--- config.mk ---
export PLATFORM = ihp-sg13g2
export DESIGN_NAME = switch_input_capture_flat
export DESIGN_NICKNAME = d
export VERILOG_FILES = /design/src/rtl/simon_pkg.sv /design/src/rtl/switch_input_capture_if.sv /design/src/rtl/sync_debounce.sv /design/src/rtl/switch_input_capture.sv /design/src/flat_wrapper.sv
export SDC_FILE = /design/constraint.sdc
export NUM_CORES = 1
export LEC_CHECK = 0
export ABC_AREA = 1
export BUFFER_PORTS_ARGS = -buffer_cell sg13g2_buf_2
export CAP_MARGIN = 0
export CORE_MARGIN = 30
export CORE_UTILIZATION = 61
export DETAILED_ROUTE_END_ITERATION = 16
export GPL_TIMING_DRIVEN = 0
export PLACE_DENSITY = 0.82
export SLEW_MARGIN = 20
export SYNTH_ARGS = -nofsm -noshare
export SYNTH_HDL_FRONTEND = slang
export SYNTH_HIERARCHICAL = 1
export SYNTH_SLANG_ARGS = --single-unit
--- constraint.sdc ---
create_clock -name CLOCK_50 -period 4.5 [get_ports CLOCK_50]
set_input_delay 0.225 -clock CLOCK_50 [delete_from_list [all_inputs] [get_ports CLOCK_50]]
set_output_delay 0.225 -clock CLOCK_50 [all_outputs]
set_load 0.02 [all_outputs]
--- src/rtl/simon_pkg.sv ---
// Shared types and helpers for the simonSays switch capture front end.
package simon_pkg;

  localparam int unsigned SW_W   = 4;
  localparam int unsigned CODE_W = 2;
  localparam int unsigned ST_W   = 3;

  typedef enum logic [ST_W-1:0] {
    ARM        = 3'd0,
    WAIT_PRESS = 3'd1,
    DEB_PRESS  = 3'd2,
    HELD       = 3'd3,
    DEB_REL    = 3'd4
  } capture_state_t;

  // One-hot switch patterns for each colour
  localparam logic [SW_W-1:0] SW_C0 = 4'b0001;
  localparam logic [SW_W-1:0] SW_C1 = 4'b0010;
  localparam logic [SW_W-1:0] SW_C2 = 4'b0100;
  localparam logic [SW_W-1:0] SW_C3 = 4'b1000;

  // Switch pattern to colour code; inverse of decoder_2_4
  function automatic logic [CODE_W-1:0] encode_onehot(input logic [SW_W-1:0] v);
    logic [CODE_W-1:0] c;
    c = 2'd0;
    case (v)
      SW_C0:   c = 2'd0;
      SW_C1:   c = 2'd1;
      SW_C2:   c = 2'd2;
      SW_C3:   c = 2'd3;
      default: c = 2'd0;
    endcase
    return c;
  endfunction

  // True when exactly one bit is set
  function automatic logic is_onehot(input logic [SW_W-1:0] v);
    return (v != '0) && ((v & (v - SW_W'(1))) == '0);
  endfunction

endpackage

--- src/rtl/switch_input_capture_if.sv ---
// Handshake bundle between the simonSays FSM and the switch capture stage.
interface switch_input_capture_if;
  import simon_pkg::*;

  logic              enable;
  logic [SW_W-1:0]   sw;
  logic [CODE_W-1:0] code_out;
  logic              code_valid;
  logic              multi_err;
  logic              timeout;
  logic              busy;

  // FSM side: drives enable and the raw switches, consumes results
  modport master (
    output enable, sw,
    input  code_out, code_valid, multi_err, timeout, busy
  );

  // Capture stage side
  modport slave (
    input  enable, sw,
    output code_out, code_valid, multi_err, timeout, busy
  );
endinterface

--- src/rtl/sync_debounce.sv ---
// Two-flop synchroniser followed by a saturating stability counter.
module sync_debounce #(
  parameter int unsigned WIDTH           = 4,
  parameter int unsigned DEBOUNCE_CYCLES = 1000000
) (
  input  logic             clk,
  input  logic             rst,
  input  logic             clr,
  input  logic [WIDTH-1:0] d_in,
  output logic [WIDTH-1:0] sw_s,
  output logic             stable
);

  localparam int unsigned CW = $clog2(DEBOUNCE_CYCLES + 1);

  logic [WIDTH-1:0] meta_q, meta_d;
  logic [WIDTH-1:0] sync_q, sync_d;
  logic [WIDTH-1:0] prev_q, prev_d;
  logic [CW-1:0]    cnt_q, cnt_d;

  // Next-state for synchroniser, history and stability counter
  always_comb begin
    meta_d = d_in;
    sync_d = meta_q;
    prev_d = sync_q;
    cnt_d  = cnt_q;
    if (clr || (sync_q != prev_q)) begin
      cnt_d = '0;
    end else if (cnt_q < CW'(DEBOUNCE_CYCLES)) begin
      cnt_d = cnt_q + CW'(1);
    end
  end

  // State registers
  always_ff @(posedge clk or posedge rst) begin
    if (rst) begin
      meta_q <= '0;
      sync_q <= '0;
      prev_q <= '0;
      cnt_q  <= '0;
    end else begin
      meta_q <= meta_d;
      sync_q <= sync_d;
      prev_q <= prev_d;
      cnt_q  <= cnt_d;
    end
  end

  // Stability only counts for the value currently presented
  assign sw_s   = sync_q;
  assign stable = (cnt_q == CW'(DEBOUNCE_CYCLES)) && (sync_q == prev_q);

endmodule

--- src/rtl/switch_input_capture.sv ---
// Debounced player switch capture: one committed colour code per press/release.
module switch_input_capture
  import simon_pkg::*;
#(
  parameter int unsigned DEBOUNCE_CYCLES = 1000000,
  parameter int unsigned TIMEOUT_CYCLES  = 250000000
) (
  input  logic                   CLOCK_50,
  input  logic                   reset,
  switch_input_capture_if.slave  bus
);

  localparam int unsigned TCW = $clog2(TIMEOUT_CYCLES + 1);
  localparam logic [TCW-1:0] T_LAST = TCW'(TIMEOUT_CYCLES - 1);
  localparam logic [TCW-1:0] T_MAX  = {TCW{1'b1}};

  localparam logic [ST_W-1:0] S_ARM      = ST_W'(ARM);
  localparam logic [ST_W-1:0] S_WAIT     = ST_W'(WAIT_PRESS);
  localparam logic [ST_W-1:0] S_DEB_PRES = ST_W'(DEB_PRESS);
  localparam logic [ST_W-1:0] S_HELD     = ST_W'(HELD);
  localparam logic [ST_W-1:0] S_DEB_REL  = ST_W'(DEB_REL);

  logic [SW_W-1:0]   sw_s;
  logic              stable;

  logic [ST_W-1:0]   state_q, state_d;
  logic [TCW-1:0]    tcnt_q, tcnt_d;
  logic [SW_W-1:0]   press_q, press_d;
  logic [CODE_W-1:0] code_q, code_d;
  logic              valid_q, valid_d;
  logic              merr_q, merr_d;
  logic              tout_q, tout_d;
  logic              busy_q, busy_d;

  sync_debounce #(
    .WIDTH           (SW_W),
    .DEBOUNCE_CYCLES (DEBOUNCE_CYCLES)
  ) u_sync_debounce (
    .clk    (CLOCK_50),
    .rst    (reset),
    .clr    (~bus.enable),
    .d_in   (bus.sw),
    .sw_s   (sw_s),
    .stable (stable)
  );

  // Capture FSM next-state, timeout counter and registered pulse outputs
  always_comb begin
    state_d = state_q;
    tcnt_d  = tcnt_q;
    press_d = press_q;
    code_d  = code_q;
    valid_d = 1'b0;
    merr_d  = 1'b0;
    tout_d  = 1'b0;

    if (!bus.enable) begin
      state_d = S_ARM;
      tcnt_d  = '0;
    end else begin
      case (state_q)
        S_ARM: begin
          // A switch left on from the previous round must go off first
          if (stable && (sw_s == '0)) begin
            state_d = S_WAIT;
            tcnt_d  = '0;
          end
        end
        S_WAIT: begin
          if (sw_s != '0) begin
            state_d = S_DEB_PRES;
            tcnt_d  = '0;
          end else if (tcnt_q >= T_LAST) begin
            tout_d  = 1'b1;
            state_d = S_ARM;
            tcnt_d  = '0;
          end else if (tcnt_q != T_MAX) begin
            tcnt_d = tcnt_q + TCW'(1);
          end
        end
        S_DEB_PRES: begin
          if (sw_s == '0) begin
            state_d = S_WAIT;
          end else if (stable) begin
            if (is_onehot(sw_s)) begin
              press_d = sw_s;
              state_d = S_HELD;
            end else begin
              merr_d  = 1'b1;
              state_d = S_ARM;
            end
          end
        end
        S_HELD: begin
          if (sw_s == '0) begin
            state_d = S_DEB_REL;
          end else if (sw_s != press_q) begin
            merr_d  = 1'b1;
            state_d = S_ARM;
          end
        end
        S_DEB_REL: begin
          if (sw_s != '0) begin
            state_d = S_HELD;
          end else if (stable) begin
            code_d  = encode_onehot(press_q);
            valid_d = 1'b1;
            state_d = S_WAIT;
            tcnt_d  = '0;
          end
        end
        default: begin
          state_d = S_ARM;
          tcnt_d  = '0;
        end
      endcase
    end

    busy_d = (state_d != S_ARM) && (state_d != S_WAIT);
  end

  // State and output registers
  always_ff @(posedge CLOCK_50 or posedge reset) begin
    if (reset) begin
      state_q <= S_ARM;
      tcnt_q  <= '0;
      press_q <= '0;
      code_q  <= '0;
      valid_q <= 1'b0;
      merr_q  <= 1'b0;
      tout_q  <= 1'b0;
      busy_q  <= 1'b0;
    end else begin
      state_q <= state_d;
      tcnt_q  <= tcnt_d;
      press_q <= press_d;
      code_q  <= code_d;
      valid_q <= valid_d;
      merr_q  <= merr_d;
      tout_q  <= tout_d;
      busy_q  <= busy_d;
    end
  end

  assign bus.code_out   = code_q;
  assign bus.code_valid = valid_q;
  assign bus.multi_err  = merr_q;
  assign bus.timeout    = tout_q;
  assign bus.busy       = busy_q;

endmodule

--- src/flat_wrapper.sv ---
// flat-port wrapper written by rule: the top's interface ports become plain ports
module switch_input_capture_flat import simon_pkg::*;
#(
  parameter int unsigned DEBOUNCE_CYCLES = 1000000,
  parameter int unsigned TIMEOUT_CYCLES  = 250000000
)
  (CLOCK_50, reset, bus_enable, bus_sw, bus_code_out, bus_code_valid, bus_multi_err, bus_timeout, bus_busy);
  switch_input_capture_if bus_i ();
  input  logic CLOCK_50;
  input  logic reset;
  input wire logic [$bits(bus_i.enable)-1:0] bus_enable;
  input wire logic [$bits(bus_i.sw)-1:0] bus_sw;
  output wire logic [$bits(bus_i.code_out)-1:0] bus_code_out;
  output wire logic [$bits(bus_i.code_valid)-1:0] bus_code_valid;
  output wire logic [$bits(bus_i.multi_err)-1:0] bus_multi_err;
  output wire logic [$bits(bus_i.timeout)-1:0] bus_timeout;
  output wire logic [$bits(bus_i.busy)-1:0] bus_busy;
  assign bus_i.enable = bus_enable;
  assign bus_i.sw = bus_sw;
  assign bus_code_out = bus_i.code_out;
  assign bus_code_valid = bus_i.code_valid;
  assign bus_multi_err = bus_i.multi_err;
  assign bus_timeout = bus_i.timeout;
  assign bus_busy = bus_i.busy;
  switch_input_capture #(.DEBOUNCE_CYCLES(DEBOUNCE_CYCLES), .TIMEOUT_CYCLES(TIMEOUT_CYCLES)) u_core (.CLOCK_50(CLOCK_50), .reset(reset), .bus(bus_i));
endmodule
Word level (Yosys, flattened, before mapping)
Index checks and enable logic that the tools add are counted.
{ "word_totals": {"word_cells": 92, "register_bits": 73} }
{ "classes": {"reduce_logical": 15, "bitwise_logic": 4, "n_eq_ne": 18, "mux": 38, "magnitude_cmp": 2, "addsub": 3} }
{ "ops": {"columns": ["operator", "count"], "rows": [
  ["28-bit 2-to-1 mux", 7],
  ["28-bit case mux with 4 select lines", 1],
  ["20-bit 2-to-1 mux", 2],
  ["3-bit 2-to-1 mux", 10],
  ["28-bit by 1-bit adder with 28-bit output (second input constant)", 1],
  ["28-bit greater-or-equal comparator (second input constant)", 1],
  ["28-bit != test (second input constant)", 1],
  ["20-bit by 1-bit adder with 20-bit output (second input constant)", 1],
  ["20-bit equality test (second input constant)", 1],
  ["20-bit < comparator (second input constant)", 1],
  ["3-bit case mux with 5 select lines", 1],
  ["1-bit 2-to-1 mux", 14],
  ["5-bit AND reduction", 2],
  ["4-bit zero test", 2],
  ["4-bit != test", 2],
  ["3-bit by 2-bit equality test with 1-bit output (second input constant)", 2],
  ["3-bit by 2-bit != test with 1-bit output (second input constant)", 2],
  ["2-bit case mux with 3 select lines", 1],
  ["5-bit by 2-bit != test with 1-bit output (second input constant)", 1],
  ["4-bit bitwise AND", 1],
  ["4-bit by 2-bit equality test with 1-bit output (second input constant)", 1],
  ["4-bit by 3-bit equality test with 1-bit output (second input constant)", 1],
  ["4-bit equality test", 1],
  ["4-bit equality test (second input constant)", 1],
  ["17 further kinds", 22]
]} }

Longest topological paths before layout
Gate-level depths: netlist (run 1).
{ "logic_depth": {"word_depth": 11, "depth_mapped": 14, "mapped_depth_nobuf": 14} }

Cells and area by module
The synthesis (run 1) kept the hierarchy.
{ "modules_own_cells": {"columns": ["module", "area_each_um2", "seq_area_each_um2", "cells_per_inst", "n_inst"], "rows": [
  ["switch_input_capture", 4073.3, 2008.5, 289, 1],
  ["sync_debounce", 2819.6, 1567.6, 173, 1]
]} }

Worst setup path after synthesis (run 1)
Ideal clock, no wire load.
{ "synth_timing": {"path_kind": "register to register", "startpoint": "register u_core.tcnt_q[1]", "endpoint": "register u_core.tcnt_q[21]", "setup_time_ns": 0.120, "required_time_ns": 4.380, "synth_period_minus_slack_ns": 1.563, "t_arrival_ns": 1.444, "stages_incl_launch_ff": 14, "setup_slack_ns": 2.937, "cell_sequence": "dfrbpq_1 -> nand2_2 -> nor3_2 -> nand4_1 -> nor3_2 -> nand3_1 -> nor3_2 -> nand2_2 -> nor2_2 -> nand3_1 -> nand2_1 -> nand2_1 -> nand2_1 -> nand2b_1"} }
{ "synth_between": {"elab_chain_len": 6, "elab_cells_between_ends": 10, "classes_between": "add/sub (1); order compare (1); eq/ne (2); mux (5); reduce/logical (1)"} }
{ "synth_lines": {"columns": ["element", "line_no", "source"], "rows": [
  ["start, declared", "switch_input_capture.sv:27", "logic [TCW-1:0] tcnt_q, tcnt_d;"],
  ["start signal, assigned", "switch_input_capture.sv:135", "tcnt_q <= tcnt_d;"],
  ["28-bit by 1-bit adder with 28-bit output", "switch_input_capture.sv:78", "tcnt_d = tcnt_q + TCW'(1);"],
  ["28-bit 2-to-1 mux", "switch_input_capture.sv:77", "end else if (tcnt_q != T_MAX) begin"],
  ["28-bit 2-to-1 mux", "switch_input_capture.sv:73", "end else if (tcnt_q >= T_LAST) begin"],
  ["28-bit 2-to-1 mux", "switch_input_capture.sv:70", "if (sw_s != '0) begin"],
  ["28-bit case mux with 4 select lines", "switch_input_capture.sv:61", "case (state_q)"],
  ["28-bit 2-to-1 mux", "switch_input_capture.sv:57", "if (!bus.enable) begin"]
]} }
Several ways; a longest one is shown, not always the timed one. The select of a mux whose other input is x is not followed.
A chain may end at the register's enable or synchronous reset.

Worst setup path in the final report (run 1)
{ "layout_timing": {"startpoint": "register u_core.u_sync_debounce.cnt_q[7]", "endpoint": "register u_core.tcnt_q[1]"} }
{ "layout_between": {"elab_chain_len": 5, "elab_cells_between_ends": 6, "classes_between": "eq/ne (3); reduce/logical (3)"} }
{ "layout_lines": {"columns": ["element", "line_no", "source"], "rows": [
  ["start, declared", "sync_debounce.sv:19", "logic [CW-1:0] cnt_q, cnt_d;"],
  ["start signal, assigned", "sync_debounce.sv:45", "cnt_q <= cnt_d;"],
  ["20-bit equality test (*)", "sync_debounce.sv:51", "assign stable = (cnt_q == CW'(DEBOUNCE_CYCLES)) && (sync_q == prev_q);"],
  ["1-bit logical AND (*)", "sync_debounce.sv:51", null],
  ["named net u_core.stable", "switch_input_capture.sv:24", "logic stable;"],
  ["1-bit logical AND", "switch_input_capture.sv:64", "if (stable && (sw_s == '0)) begin"],
  ["3-bit by 2-bit != test with 1-bit output (no line)", null, null],
  ["5-bit AND reduction (no line) (*)", null, null]
]} }
Mark *: on every way through the listed nets, which the timed path passes. The rest lies on a longest branch.

==> flow_summary_export.csv, run 1 <==
group,metric,value,unit
global_routing,globalRoute.busiestLayer,"Metal2",
placement,placed_area,0.007147,mm2
yosys,postSynthNetCount,469,
floorplanning,core.rowCount,28,
timing,worst_slew_pin_slew,284.0,ps
clock_network,clkLatencyLatePin,330,ps
global_routing,grt_usage,5.546,%
global_routing,number_of_global_route_vias_before_repair,3136,
pwr,combPwrFrac,2.1,%
route,dr_total_vias,3198,
setup_path,worstSetupPathType,"reg -> reg",
timing,fanout_violations,1,
clock_network,count_of_hold_fix_buffers_inserted_at_cts,4,
clock_network,reg_clk_slew_reported_paths,30,ps
setup_path,slowest_stage,"sg13g2_nor4_1",
floorplanning,n_tap_cell,0,
global_routing,aggregate_global_routing_overflow,0,
layout,nets,524,
run_status,outcome,"finished with violations",
clock_network,cts_resized,0,
global_routing,grtUsagemetal3,8.253,%
pwr,internal_power,1.160,mW
global_routing,global_route_wire_length_before_repair,18340,um
route,drc,0,
pwr,seqPwrFrac,65.2,%
pwr,switching_power,190.3,uW
yosys,area_of_the_mapped_netlist,0.006893,mm2
global_routing,metal2_global_route_usage,14.47,%
floorplanning,initial_utilization,61.67,%
setup_path,timing.critical_path.arrival,2170,ps
yosys,synth_seq_area_share,51.88,%
timing,finalSetupViolations,0,
layout,antennaDiodeCount,0,
clock_network,cts_setup_buffers,0,
floorplanning,dieArea,0.02766,mm2
yosys,combinational_family_with_the_most_area_after_synthesis,"simple AND/OR/NAND/NOR gates",
timing,final.min_clock_period,1965,ps
setup_path,worst_path_dominant_cell_family,"simple AND/OR/NAND/NOR gates",
yosys,postSynth.topFlopCell,"sg13g2_dfrbpq_1",
yosys,netlist_cell_types,30,
floorplanning,ios,13,
clock_network,cts.path.max_buffers,2,
setup_path,crit_buf_inv,4,
global_routing,gr-usage-metal4,0.1912,%
layout,finalInstanceArea,0.007642,mm2
timing,highest_attainable_clock_frequency,508.9,MHz
clock_network,numClockSinks,73,
yosys,synthesis.area_per_instance,14.92,um2
setup_path,cp_slowest_stage_delay,200,ps
timing,hold_viol_final,0,
placement,finalWeightedCongestion,0.4771,
timing,rsz0062_at_grt,"false",
setup_path,crit_fanout,8,
layout,multi_input_area,0.002823,mm2
route,detailed_route_wire_length,10950,um
pwr,cellPowerDensity,176.8,mW/mm2
setup_path,worst_setup_path_end_kind,"register",
timing,max_slew_margin,88.67,%
yosys,synth_compound_gate_area_share,9.660,%
hold_path,timing.hold.worst.class,"in -> reg",
route,avgRoutedWirePerCell,20.98,um
layout,layout_commonest_cell,"sg13g2_nand2_1",
setup_path,worst-r2r-setup-slack,2530,ps
yosys,synthesized_instance_count,462,
layout,layout_stage_area_growth_over_the_synthesis_result,10.87,%
timing,post-route-period-util,43.67,%
route,detailedRoute.firstPassIterationCount,4,
pwr,power.ir.vdd_worst,1550,uV
timing,setup-tns-final,0,ps
clock_network,ctsRootBufferMaster,"sg13g2_buf_4",
layout,final_layout_size_suffix_gt1_share,11.11,%
yosys,yosys_register_bits,73,
placement,hpwl_reported_at_the_end_of_detailed_placement,8223,um
clock_network,number_of_cts_inserted_buffers,17,
pwr,switching_share,14.08,%
floorplanning,dieHeight,166.3,um
timing,timing_max_transition_violations_final,0,
pwr,power_leakage,264.3,nW
floorplanning,core_area,0.01118,mm2
setup_path,worst-endpoint-required,4700,ps
layout,layout.area.seq,0.003576,mm2
pwr,power.share.clock,32.7,%
yosys,multiplexer_fraction_of_the_synthesized_cell_area,1.053,%
run_status,failing_checks,"max-fanout violations",
timing,clock-skew-final,6.186,ps
clock_network,tritoncts,"built",
run,cap_viol_max_count,0,
pwr,finalPower,1.351,mW
layout,fillCellCount,531,
clock_network,htreeDepth,4,
route,initialDrtViolationCount,230,
global_routing,number_of_antenna_violations_at_the_first_check_in_global_routing,0,
route,vias_per_cell,6.126,
floorplanning,dieWidth,166.3,um
placement,port_buffers,12,
route,final_antenna_net_count,0,
yosys,ys.warnings.count,5,
setup_path,crit_path_start_kind,"register",
layout,layout.cells.most_common_list,"sg13g2_nand2_1 (88), sg13g2_inv_1 (74), sg13g2_dfrbpq_1 (73), sg13g2_o21ai_1 (42), sg13g2_nand3_1 (39)",
global_routing,grt_start_max_net_pins,17,
setup_path,path_cells,"inv_1 > nand2_1 > nor4_1 > nand4_1 > nor2b_1 > inv_1 > a21o_1 > nor2_1 > o21ai_1 > nand2_1 > buf_1 > buf_1 > o21ai_1",
yosys,post_synth_xor_area_fraction,2.527,%
yosys,synthSimpleGateAreaFrac,27.72,%
-- final cells by class --
class	instances	area share [%]
multi-input combinational	309	36.94
clock inverter	7	0.4986
timing repair buffer	36	4.179
buffer	8	1.163
sequential	73	46.79
clock buffer	17	5.128
inverter	72	5.294
-- registers in the layout, indices dropped and copies added, names as in the netlist --
signal                         flops
u_core/bus.busy                    1
u_core/bus.code_out                2
u_core/bus.code_valid              1
u_core/bus.multi_err               1
u_core/bus.timeout                 1
u_core/press_q                     4
u_core/state_q                     3
u_core/tcnt_q                     28
u_core/u_sync_debounce/cnt_q      20
u_core/u_sync_debounce/meta_q      4
u_core/u_sync_debounce/prev_q      4
u_core/u_sync_debounce/sw_s        4
-- through the flow --
stage | std cells | hold slack (ps) | setup slack, ps | utilization, %
global placement | 474 | 184.2 | 2643 | 62.65
CTS | 522 | 107.9 | 2570 | 68.38
global route | 522 | 93.99 | 2215 | 68.38
detailed placement | 494 | 184.2 | 2578 | 63.94
finish | 522 | 113.8 | 2535 | 68.38
floorplan | 462 | 183.6 | 2937 | -
-- cell usage after synthesis (2+ instances only) --
cell type / count / area, um2
sg13g2_a21o_1: 4 / 50.80
sg13g2_a21oi_1: 23 / 208.7
sg13g2_and2_1: 2 / 18.14
sg13g2_buf_1: 5 / 36.29
sg13g2_buf_4: 2 / 29.03
sg13g2_dfrbpq_1: 73 / 3576
sg13g2_inv_1: 67 / 364.7
sg13g2_inv_2: 4 / 29.03
sg13g2_mux2_1: 4 / 72.58
sg13g2_nand2_1: 88 / 638.7
sg13g2_nand2_2: 6 / 65.32
sg13g2_nand2b_1: 6 / 54.43
sg13g2_nand3_1: 39 / 353.8
sg13g2_nand3b_1: 3 / 38.10
sg13g2_nand4_1: 10 / 108.9
sg13g2_nor2_1: 28 / 203.2
sg13g2_nor2_2: 7 / 76.20
sg13g2_nor2b_1: 5 / 45.36
sg13g2_nor3_1: 18 / 163.3
sg13g2_nor3_2: 6 / 97.98
sg13g2_nor4_1: 2 / 21.77
sg13g2_o21ai_1: 42 / 381.0
sg13g2_xnor2_1: 11 / 159.7
-- worst min-delay path: stages --
cell	delay, ps
sg13g2_buf_2	90
sg13g2_nand4_1	50
sg13g2_o21ai_1	40
-- metal layers --
layer | vias to the layer above | routed length, um
Metal3 | 95 | 4496
Metal5 | - | 0
Metal4 | 0 | 519
Metal1 | 1672 | -
Metal2 | 1431 | 5933
-- kinds of logic after synthesis --
group,after synthesis
multiplexers,4
buffers and inverters,80
AND/OR/NAND/NOR,222
AO/OA/AOI/OAI,71
flip-flops,73
XOR/XNOR,12
-- power groups by stage --
| stage | Clock (mW) | Combinational [mW] | Sequential (mW) |
|---|---|---|---|
| 2_1_floorplan | 0 | 0.0157 | 0.889 |
| 3_3_place_gp | 0 | 0.0219 | 0.890 |
| 3_5_place_dp | 0 | 0.0259 | 0.890 |
| 4_1_cts | 0.451 | 0.0281 | 0.881 |
| 5_1_grt | 0.476 | 0.0309 | 0.881 |
| 6_report | 0.442 | 0.0280 | 0.881 |
-- path summary, 6_finish.rpt --
check                      depth (start not counted)                                        to                                        start
max in group asynchronous                          5  u_core/u_sync_debounce/sw_s[0]$_DFF_PP0_                                        reset
max reg2reg                                       13              u_core/tcnt_q[1]$_DFFE_PP0P_  u_core/u_sync_debounce/cnt_q[7]$_DFFE_PP0P_
min                                                3            u_core/bus.multi_err$_DFF_PP0_                                   bus_enable
min in group asynchronous                          3             u_core/tcnt_q[22]$_DFFE_PP0P_                                        reset
max                                               13              u_core/tcnt_q[1]$_DFFE_PP0P_  u_core/u_sync_debounce/cnt_q[7]$_DFFE_PP0P_
min reg2reg                                        0  u_core/u_sync_debounce/sw_s[3]$_DFF_PP0_   u_core/u_sync_debounce/meta_q[3]$_DFF_PP0_
Power figures use the tool's default switching activity.
==> inputs of run 2 (changes only) <==
clock period = 1.95 ns   (was 4.5 ns; I/O delays follow)
==> run 2 against run 1 <==
Effect of this change:
- the flow still finishes with violations (max-fanout violations)
- die area did not move
- maximum frequency rose by 8.1%
- total power increased by 130%
- core utilization increased by 1.1 points
- final cell count is 1.7% higher
- combinational power grew 140%
- global-route usage unchanged
- cell area increased by 1.5%
- register-to-register slack got worse by 2400 ps
- sequential share of layout area shrank 0.71 points
- sequential cell count unchanged
- highest routed layer is now Metal5
==> flow_summary_export.csv, run 2 (synthesis gave the netlist of run 1 again) <==
group,metric,value,unit
global_routing,grt_usage,5.546,%
floorplanning,dieArea,0.02766,mm2
setup_path,path_cells,"nand2_2 > nor3_2 > nand4_1 > buf_4 > nor3_2 > nand3_1 > nor3_2 > nand2_2 > nor2_2 > nand3_1 > buf_4 > nor2b_2 > nor2_1 > o21ai_1",
clock_network,numClockSinks,73,
layout,final_layout_size_suffix_gt1_share,12.43,%
pwr,power.ir.vdd_worst,3560,uV
layout,fillCellCount,518,
timing,final.min_clock_period,1818,ps
global_routing,grt_start_max_net_pins,17,
floorplanning,initial_utilization,61.67,%
floorplanning,core.rowCount,28,
layout,finalInstanceArea,0.007760,mm2
layout,multi_input_area,0.002841,mm2
setup_path,timing.critical_path.arrival,2010,ps
setup_path,worst-endpoint-required,2140,ps
clock_network,tritoncts,"built",
layout,layout_stage_area_growth_over_the_synthesis_result,12.58,%
clock_network,clkLatencyLatePin,340,ps
setup_path,worst_setup_path_end_kind,"register",
route,drc,0,
route,avgRoutedWirePerCell,21.20,um
route,vias_per_cell,6.183,
route,detailedRoute.firstPassIterationCount,5,
timing,post-route-period-util,93.24,%
global_routing,number_of_antenna_violations_at_the_first_check_in_global_routing,0,
layout,regMostFlops,"u_core/tcnt_q",
setup_path,crit_fanout,5,
run,cap_viol_max_count,0,
layout,layout.cells.most_common_list,"sg13g2_nand2_1 (87), sg13g2_inv_1 (74), sg13g2_dfrbpq_1 (73), sg13g2_o21ai_1 (42), sg13g2_nand3_1 (39)",
timing,max_slew_margin,88.89,%
placement,dp.cells,494,
route,detailed_route_wire_length,11260,um
setup_path,worstSetupPathType,"reg -> reg",
timing,highest_attainable_clock_frequency,550.0,MHz
timing,finalSetupViolations,0,
hold_path,timing.hold.worst.class,"in -> async",
timing,hold_viol_final,0,
setup_path,slowest_stage,"sg13g2_nand3_1",
placement,placed_area,0.007147,mm2
layout,layout.area.seq,0.003576,mm2
floorplanning,n_tap_cell,0,
floorplanning,core_area,0.01118,mm2
placement,hpwl_reported_at_the_end_of_detailed_placement,8223,um
route,dr_total_vias,3283,
global_routing,aggregate_global_routing_overflow,0,
pwr,power_leakage,259.5,nW
layout,largestRegisters,"u_core/tcnt_q (28), u_core/u_sync_debounce/cnt_q (20)",
timing,fanout_violations,1,
setup_path,cp_slowest_stage_delay,220,ps
timing,clock-skew-final,6.080,ps
route,initialDrtViolationCount,256,
clock_network,ctsRootBufferMaster,"sg13g2_buf_4",
layout,antennaDiodeCount,0,
floorplanning,dieWidth,166.3,um
floorplanning,dieHeight,166.3,um
setup_path,path_common_cell,"sg13g2_nor3_2",
pwr,cellPowerDensity,402.2,mW/mm2
layout,largest_register_ffs,28,
placement,port_buffers,12,
setup_path,crit_path_start_kind,"register",
global_routing,global_route_wire_length_before_repair,18340,um
timing,timing_max_transition_violations_final,0,
clock_network,cts.path.max_buffers,2,
clock_network,number_of_cts_inserted_buffers,17,
placement,finalWeightedCongestion,0.4771,
clock_network,reg_clk_slew_reported_paths,30,ps
timing,worst_slew_pin_slew,278.6,ps
run_status,failing_checks,"max-fanout violations",
route,final_antenna_net_count,0,
layout,layout_commonest_cell,"sg13g2_nand2_1",
layout,final_cells,531,
floorplanning,ios,13,
global_routing,number_of_global_route_vias_before_repair,3140,
clock_network,htreeDepth,4,
run_status,outcome,"finished with violations",
layout,nets,533,
run 2: worst max-delay path: cells and delay by family, from the launching register on:
family	cells	cell delay (ps)
compound gates	1	120
flops	1	190
simple gates	11	1170
buf+inv	2	210
run 2: area by class of cell:
class / instances / area share [%]
sequential: 73 / 46.08
multi-input combinational: 309 / 36.61
timing repair buffer: 45 / 5.401
inverter: 72 / 5.214
clock buffer: 17 / 5.050
buffer: 8 / 1.146
clock inverter: 7 / 0.4910
run 2: metrics by stage:
step	util (%)	hold WS, ps	setup WS [ps]	total power [mW]	setup TNS (ps)
after detailed placement	63.94	184.2	27.75	2.113	0
after global placement	62.65	184.2	93.08	2.105	0
after CTS	68.52	157.3	19.77	3.139	0
after global routing	69.43	165.8	-62.31	3.205	-157.6
after floorplan	-	129.7	386.8	2.089	0
final	69.43	157.9	131.9	3.121	0
run 2: routing by layer:
layer | routed length (um) | track usage (%) | share of wire, %
Metal5 | 22 | 0 | 0.20
Metal3 | 4594 | 8.241 | 41
Metal4 | 616 | 0.1912 | 5.5
Metal2 | 6021 | 14.48 | 53
run 2: timing repair:
item / 4_1_cts / 5_1_grt
hold endpoints to repair: 7 / 0
hold buffers: 5 / 0
gates resized for setup: 0 / 7
endpoints found under the setup margin: 0 / 28
setup buffers: 0 / 8
run 2: final timing paths:
kind	slack (ps)	endpoint	cells past startpoint	start
worst max register to register	130	u_core/tcnt_q[22]$_DFFE_PP0P_	14	u_core/tcnt_q[1]$_DFFE_PP0P_
max in group asynchronous	1250	u_core/u_sync_debounce/sw_s[0]$_DFF_PP0_	5	reset
worst max-delay path	130	u_core/tcnt_q[22]$_DFFE_PP0P_	14	u_core/tcnt_q[1]$_DFFE_PP0P_
min in group CLOCK_50	190	u_core/u_sync_debounce/sw_s[3]$_DFF_PP0_	0	u_core/u_sync_debounce/meta_q[3]$_DFF_PP0_
worst min-delay path	160	u_core/tcnt_q[22]$_DFFE_PP0P_	3	reset
worst min register to register	190	u_core/u_sync_debounce/sw_s[3]$_DFF_PP0_	0	u_core/u_sync_debounce/meta_q[3]$_DFF_PP0_
run 2: power breakdown:
| part | internal (mW) | switching [mW] |
|---|---|---|
| Sequential | 2.03 | 0.00541 |
| Clock | 0.628 | 0.392 |
| Combinational | 0.0242 | 0.0432 |
